## config.mk

```make
export PLATFORM = asap7
export DESIGN_NAME = multicycle_sequencer
export DESIGN_NICKNAME = d
export VERILOG_FILES = /design/src/rtl/multicycle_sequencer.sv
export SDC_FILE = /design/constraint.sdc
export NUM_CORES = 1
export LEC_CHECK = 0
export BUFFER_PORTS_ARGS = -buffer_cell BUFx2_ASAP7_75t_R
export CORE_UTILIZATION = 40
export CORNER = TC
export CTS_CLUSTER_DIAMETER = 10
export CTS_CLUSTER_SIZE = 25
export DETAILED_ROUTE_END_ITERATION = 16
export MAX_ROUTING_LAYER = M5
export SLEW_MARGIN = 10
export SYNTH_ARGS = -nofsm -noshare
export SYNTH_HDL_FRONTEND = slang
export SYNTH_SLANG_ARGS = --single-unit
export TNS_END_PERCENT = 10
```

## constraint.sdc

```tcl
# times in ps, capacitances in fF
create_clock -name clk -period 380 [get_ports clk]
set_input_delay 76 -clock clk [delete_from_list [all_inputs] [get_ports clk]]
set_output_delay 76 -clock clk [all_outputs]
set_load 1 [all_outputs]
```

## src/rtl/multicycle_sequencer.sv

```systemverilog
// Phase sequencer for the multi-cycle RV32 core: walks FETCH/DECODE/EXEC/MEM/WB,
// gates datapath write enables, shares one memory port and traps on faults.
module multicycle_sequencer #(
  parameter int TIMEOUT = 16,
  parameter int CNT_W   = 32
) (
  input  logic             clk,
  input  logic             rst_n,
  input  logic             mem_read,
  input  logic             mem_write,
  input  logic             reg_write,
  input  logic             branch,
  input  logic             unknown_op,
  input  logic             branch_taken,
  input  logic             mem_ready,
  output logic             mem_req,
  output logic             mem_we,
  output logic             addr_sel,
  output logic             ir_we,
  output logic             alu_out_we,
  output logic             mdr_we,
  output logic             rf_we,
  output logic             pc_we,
  output logic             pc_sel,
  output logic             halted,
  output logic [1:0]       trap_cause,
  output logic [2:0]       state,
  output logic [CNT_W-1:0] instret
);

  localparam int TW = (TIMEOUT < 1) ? 1 : $clog2(TIMEOUT + 1);
  localparam logic [TW-1:0] TLIM = TW'(TIMEOUT - 1);

  typedef enum logic [2:0] {
    ST_START  = 3'd0,
    ST_FETCH  = 3'd1,
    ST_DECODE = 3'd2,
    ST_EXEC   = 3'd3,
    ST_MEM    = 3'd4,
    ST_WB     = 3'd5,
    ST_TRAP   = 3'd7
  } state_t;

  state_t           state_q, state_d;
  logic [TW-1:0]    tcnt_q;
  logic [1:0]       cause_q, cause_d;
  logic [CNT_W-1:0] instret_q;
  logic             trap_set, retire, in_req, timeout_hit;

  assign in_req      = (state_q == ST_FETCH) || (state_q == ST_MEM);
  // Counter holds the number of wait cycles already spent; this cycle would be wait TIMEOUT.
  assign timeout_hit = (TIMEOUT != 0) && (tcnt_q == TLIM);

  always_ff @(posedge clk or negedge rst_n) begin
    if (!rst_n) begin
      state_q   <= ST_START;
      tcnt_q    <= '0;
      cause_q   <= 2'b00;
      instret_q <= '0;
    end else begin
      state_q <= state_d;
      if (trap_set) cause_q <= cause_d;
      if (retire) instret_q <= instret_q + CNT_W'(1);
      if (in_req && !mem_ready && (TIMEOUT != 0)) tcnt_q <= tcnt_q + TW'(1);
      else tcnt_q <= '0;
    end
  end

  always_comb begin
    state_d    = state_q;
    cause_d    = 2'b00;
    trap_set   = 1'b0;
    retire     = 1'b0;
    mem_req    = 1'b0;
    mem_we     = 1'b0;
    addr_sel   = 1'b0;
    ir_we      = 1'b0;
    alu_out_we = 1'b0;
    mdr_we     = 1'b0;
    rf_we      = 1'b0;
    pc_we      = 1'b0;
    pc_sel     = 1'b0;
    halted     = 1'b0;
    case (state_q)
      ST_START: state_d = ST_FETCH;
      ST_FETCH: begin
        mem_req = 1'b1;
        if (mem_ready) begin
          ir_we   = 1'b1;
          state_d = ST_DECODE;
        end else if (timeout_hit) begin
          state_d  = ST_TRAP;
          trap_set = 1'b1;
          cause_d  = 2'b10;
        end
      end
      ST_DECODE: begin
        if (unknown_op) begin
          state_d  = ST_TRAP;
          trap_set = 1'b1;
          cause_d  = 2'b01;
        end else begin
          state_d = ST_EXEC;
        end
      end
      ST_EXEC: begin
        alu_out_we = 1'b1;
        if (branch) begin
          pc_we   = 1'b1;
          pc_sel  = branch_taken;
          retire  = 1'b1;
          state_d = ST_FETCH;
        end else if (mem_read || mem_write) begin
          state_d = ST_MEM;
        end else if (reg_write) begin
          state_d = ST_WB;
        end else begin
          pc_we   = 1'b1;
          retire  = 1'b1;
          state_d = ST_FETCH;
        end
      end
      ST_MEM: begin
        mem_req  = 1'b1;
        addr_sel = 1'b1;
        mem_we   = mem_write;
        if (mem_ready) begin
          if (mem_read) begin
            mdr_we  = 1'b1;
            state_d = ST_WB;
          end else begin
            pc_we   = 1'b1;
            retire  = 1'b1;
            state_d = ST_FETCH;
          end
        end else if (timeout_hit) begin
          state_d  = ST_TRAP;
          trap_set = 1'b1;
          cause_d  = 2'b10;
        end
      end
      ST_WB: begin
        rf_we   = 1'b1;
        pc_we   = 1'b1;
        retire  = 1'b1;
        state_d = ST_FETCH;
      end
      ST_TRAP: halted = 1'b1;
      default: begin
        state_d  = ST_TRAP;
        trap_set = 1'b1;
        cause_d  = 2'b01;
      end
    endcase
  end

  assign trap_cause = cause_q;
  assign state      = state_q;
  assign instret    = instret_q;

endmodule

```

==> results.cfg, run 1 <==
[worst_setup_path]
path_max_fanout = 7
r2r-start = state[2]
cp_slowest_stage_delay_ps = 88
worstSetupEndpointType = output port
worstPathArrival_ps = 292
critPathSlowestCell = DFFASRHQNx1
r2r-end = instret[17]
startpoint_type = flip-flop
critPathKind = flip-flop to output port
r2r.worst_path.cells = 8
required_ps = 304
r2r_setup_slack_ps = 34
path_cells = BUFx3, NOR2x1, AND2x2, AOI221x1, INVx1, BUFx2

[detailed_routing]
first_pass_iters = 4
antenna_left = 0
drt_iter0_markers = 73
wl_per_cell_um = 1.600
routed_via_density = 5.875
drcViolationCount = 0
m4_length_um = 55
num_vias = 2350
wl_m3_um = 305
wl_um = 640
m2Wirelength_um = 256

[synth]
synth_top_cells_by_count = DFFASRHQNx1, INVx1, OR4x1
synth_xor_area_share_pct = 15.55
synth_top_cell_area_share_pct = 47.29
synth_comb_area_leader = simple AND/OR/NAND/NOR gates
synth.most_common_cell = DFFASRHQNx1
async_flop_share_pct = 100.0
postSynthAreaPerCell_um2 = 0.1496
ys_ff_latch = 42
synth_compound_area_share_pct = 5.760
netlist_area_um2 = 33.67
synthAdderAreaFrac_pct = 0
syn_inst = 225
seq_area_frac_synth_pct = 47.29
yosysWarningCount = 1
synthSimpleGateAreaFrac_pct = 23.00
synth_area_leaders = DFFASRHQNx1, XNOR2x1, OR4x1, INVx1, XNOR2x2
synthFlopType = DFFASRHQNx1
synth_cell_types = 28
synth_top_cell_by_area = DFFASRHQNx1

[clocking]
cts_sinks = 42
cts_buffers = 5
insertion_delay_ps = 57
cts_tree = done
cts-root-buf = BUFx2
ctsHoldBuffers = 0
cts_buffer_depth = 2
clk_pin_slew_worst_paths_ps = 39
htree_levels = 2

[sta]
min_period_ps = 367.9
setup_tns_ps = 0
tightestPinTransition_ps = 186.8
timing.max_slew.rel_slack_pct = 41.61
setup-violations-final = 0
final.setup_skew_ps = 7.202
period_share_pct = 96.82
fmax_ghz = 2.718
final-hold-violation-count = 0
drv_slew = 0

[layout]
syn_to_final_growth_pct = 26.72
post-route-util_pct = 52.47
diodes = 0
drive_gt1_share_pct = 33.53
layout.nets = 342

[placement]
gp_congestion = 0.5988
io_buffers = 55
hpwlAfterDp_um = 483.6

[worst_hold_path]
hp-start = mem_read
min_path_cells = 2
holdCritPathClass = primary input to flip-flop
holdPathEnd = state[2]

[floorplanning]
rows = 33
die-area_um2 = 124.9
fp.dieW_um = 11.17
core_um2 = 81.31
start_util_pct = 41.40
die-height_um = 11.17
num_io_pins = 56

[power]
powerDensity_nw_per_um2 = 3881
ir_drop_uv = 1341
finalPower_mw = 0.1656
leakage_nw = 36.26

[run]
drv_cap = 0

[global_routing]
overflow = 0
grt_pass1_vias = 2268
grt_max_degree = 43
grt_util_all_layers_pct = 8.528
grt_pass1_wl_um = 1057

[status]
status = finished clean
-- timing repair --
item	in CTS	in global routing
pin swaps	1	1
setup buffers	3	4
gates resized for setup	0	0
endpoints found under the setup margin	1	1
-- worst max-delay path by stage --
stage,slack (ps),to,start
2_1_floorplan,78,instret[30],instret[0]
3_3_place_gp,45,instret[17],state[0]
3_5_place_dp,38,instret[17],state[0]
4_1_cts,0.3,pc_we,state[2]
5_1_grt,-3,pc_we,state[2]
6_report,12,pc_we,state[2]
-- where the power goes --
part           switching, mW  internal, mW
clock                 0.0442        0.0345
combinational        0.00713       0.00172
sequential                 0        0.0780
total                 0.0513         0.114
-- flip-flops by register name (all words and copies together) (netlist names) --
signal,cells
trap_cause,2
state,3
instret,32
tcnt_q,5
-- layout make-up --
| cell class | instances | area [um^2] |
|---|---|---|
| Clock buffer | 7 | 0.7436 |
| Fill cell | 468 | 38.65 |
| Timing Repair Buffer | 69 | 5.234 |
| Sequential cell | 42 | 15.92 |
| Tap cell | 66 | 1.925 |
| Tie cell | 42 | 1.837 |
| Clock inverter | 1 | 0.08748 |
| Multi-Input combinational cell | 129 | 14.92 |
| Inverter | 44 | 1.997 |
-- per-layer routing --
layer  vias to the layer above  track usage [%]  part of all wire [%]
M7                           -                -                     0
M6                           0                -                     0
M5                           0            1.955                   3.4
M4                          27            2.792                   8.6
M3                         120            12.63                    48
M2                        1315            14.80                    40
M1                         888                -                     -
-- stage by stage --
stage          cells  worst slack, ps  cell area, um^2  hold slack, ps
6_report         400            12.10            42.66           49.37
5_1_grt          400           -2.577            42.66           45.35
4_1_cts          396           0.3173            42.31           48.02
3_5_place_dp     385            37.92            41.22           57.46
3_3_place_gp     385            44.58            41.22           57.40
2_1_floorplan    266            78.34            35.46           54.84
-- kinds of logic (layout without fill, tap and decap cells) --
group / after synthesis / count (layout)
xor+xnor: 31 / 31
compound gates: 16 / 16
other cells: 1 / 42
simple gates: 82 / 82
buf+inv: 53 / 121
flops: 42 / 42
-- critical path: cells and delay by family, from the launching register on --
kind	cells	cell delay, ps
AO/OA/AOI/OAI	1	29
AND/OR/NAND/NOR	2	36
buffers and inverters	3	81
flip-flops	1	88
-- layout by cell type, fill, tap and decap left out, drive strengths merged --
master     count
XNOR2         29
AND3           6
OR5            6
OA21           1
NOR2           5
AO32           1
NAND2          5
AOI221         1
XOR2           2
OR4           25
INV           45
TIEHI         42
OR2            6
OA211          2
AND4           2
OAI21          6
DFFASRHQN     42
AO21           2
AND2          10
BUF           76
AO221          2
OR3           17
AOI21          1
No activity file was read; power rests on OpenSTA's default activity.
==> inputs of run 2 (changes only) <==
Settings changed: ABC_AREA set to 1, CAP_MARGIN set to 20, CTS_BUF_LIST set to BUFx16f_ASAP7_75t_R.
==> run 2 against run 1 <==
First-iteration DRC count shrank 30%; cell count is 24% higher; cell area grew 19%; synthesized area increased by 25%; critical endpoint unchanged.
==> results.cfg, run 2 <==
[status]
status = finished clean

[run]
drv_cap = 0

[clocking]
cts_sinks = 42
ctsHoldBuffers = 0
insertion_delay_ps = 41
cts-resized-gates = 0
postCtsSetupBuffers = 0
cts_buffer_depth = 2
clk_pin_slew_worst_paths_ps = 11
cts-root-buf = BUFx16f
cts_buffers = 5
htree_levels = 2
cts_tree = done

[detailed_routing]
first_pass_iters = 3
m4_length_um = 48
m2Wirelength_um = 329
routed_via_density = 5.527
drt_iter0_markers = 51
wl_per_cell_um = 1.563
wl_um = 777
num_vias = 2747
drcViolationCount = 0
antenna_left = 0
wl_m3_um = 369

[layout]
diodes = 0
syn_to_final_growth_pct = 21.44
layout_commonest_cell = NOR2x1
final_cell_mix = NOR2x1, NAND2x1, BUFx2
n_fill_cell = 580
drive_gt1_share_pct = 27.42
layout.nets = 431
largest_register_ffs = 32

[placement]
dp_slack_ps = 49.45
gp_congestion = 0.5625
io_buffers = 55
hpwlAfterDp_um = 605.9

[synth]
synth_top_cells_by_count = NOR2x1, NAND2x1, INVx1
ys_ff_latch = 42
synth_top_cell_by_area = DFFASRHQNx1
synth_area_leaders = DFFASRHQNx1, NOR2x1, NAND2x1, XOR2x2, INVx1
yosysWarningCount = 1
netlist_area_um2 = 41.95
synthFlopType = DFFASRHQNx1
seq_area_frac_synth_pct = 37.96
syn_inst = 322
synth_top_cell_area_share_pct = 37.96
async_flop_share_pct = 100.0
postSynthAreaPerCell_um2 = 0.1303
synth.most_common_cell = NOR2x1
synth_cell_types = 28

[power]
ir_drop_uv = 3504
powerDensity_nw_per_um2 = 10780
finalPower_mw = 0.5489
leakage_nw = 42.25

[worst_setup_path]
worstPathArrival_ps = 277
startpoint_type = flip-flop
path_max_fanout = 6
critPathKind = flip-flop to output port
worstSetupEndpointType = output port
required_ps = 304

[sta]
period_share_pct = 92.79
setup_tns_ps = 0
rsz0062_at_grt = no
timing.max_slew.rel_slack_pct = 39.06
min_period_ps = 352.6
drv_slew = 0
fmax_ghz = 2.836
final.setup.worst_slack_ps = 27.39
setup-violations-final = 0
final.setup_skew_ps = 2.575
fin_hold_ws_ps = 56.66
final-hold-violation-count = 0
tightestPinTransition_ps = 195.0

[global_routing]
grt_util_all_layers_pct = 8.698
grt_max_degree = 43
overflow = 0
grt_pass1_vias = 2668
grt_pass1_wl_um = 1267

[floorplanning]
die-area_um2 = 149.8
num_io_pins = 56
core_um2 = 102.0
start_util_pct = 41.14
rows = 37
fp.dieW_um = 12.24
die-height_um = 12.24

[worst_hold_path]
holdCritPathClass = flip-flop to flip-flop
## run 2: cell types whose count changed in the layout (fill, tap and decap cells not counted), sizes merged, moves of 22 or more
cell   before  now
NOR2        5   75
XNOR2      29    0
OR4        25    2
NAND2       5   58
XOR2        2   24
## run 2: critical path, cell delays in order, from the launching register on
cell and delay (ps):
DFFASRHQNx1 91, INVx6 17, AND3x1 48, INVx3 13, OR2x2 27, NAND2x2 16
BUFx2 21
## run 2: cell type report
type / count / area [um^2] / share of cell area [%]
clock buffer: 5 / 1.604 / 3.148
clock inverter: 3 / 0.1604 / 0.3148
inverter: 52 / 2.420 / 4.751
multi-input combinational: 222 / 22.66 / 44.48
sequential: 42 / 15.92 / 31.25
tap: 74 / 2.158 / 4.236
tie: 42 / 1.837 / 3.606
timing repair buffer: 57 / 4.184 / 8.214
## run 2: final timing paths
check / cells past startpoint / startpoint / slack, ps / end
worst max-delay path: 6 / state[1] / 27 / pc_we
worst min-delay path: 1 / trap_cause[0] / 57 / trap_cause[0]
worst max register to register: 6 / state[1] / 43 / instret[10]
worst min register to register: 1 / trap_cause[0] / 57 / trap_cause[0]
max in group asynchronous: 1 / rst_n / 268 / instret[1]
min in group asynchronous: 1 / rst_n / 70 / instret[23]
## run 2: logic make-up (layout without fill, tap and decap cells)
family / after synthesis / count (layout) / synth area share (%)
XOR/XNOR: 24 / 24 / 9.211
buffers and inverters: 57 / 117 / 7.925
flip-flops: 42 / 42 / 37.96
other: 1 / 42 / 0.1043
AO/OA/AOI/OAI: 25 / 25 / 6.674
AND/OR/NAND/NOR: 173 / 173 / 38.13
## run 2: stage by stage
stage / util (%) / instances / cell area [um^2]
2_1_floorplan: - / 363 / 43.74
3_3_place_gp: 48.23 / 489 / 49.18
3_5_place_dp: 48.23 / 489 / 49.18
4_1_cts: 49.96 / 497 / 50.94
5_1_grt: 49.96 / 497 / 50.94
6_report: 49.96 / 497 / 50.94
## run 2: layer usage
metal	part of all wire, %	vias up	GRT usage [%]
M7	0	-	-
M6	0	0	-
M5	3.9	0	2.266
M4	6.2	33	1.951
M3	47	104	13.17
M2	42	1495	15.29
M1	-	1115	-
## run 2: power breakdown
group	switching, mW	internal [mW]	total [mW]
combinational	0.135	0.0930	0.228
clock	0.0528	0.0926	0.145
sequential	0.0316	0.144	0.176
total	0.219	0.330	0.549
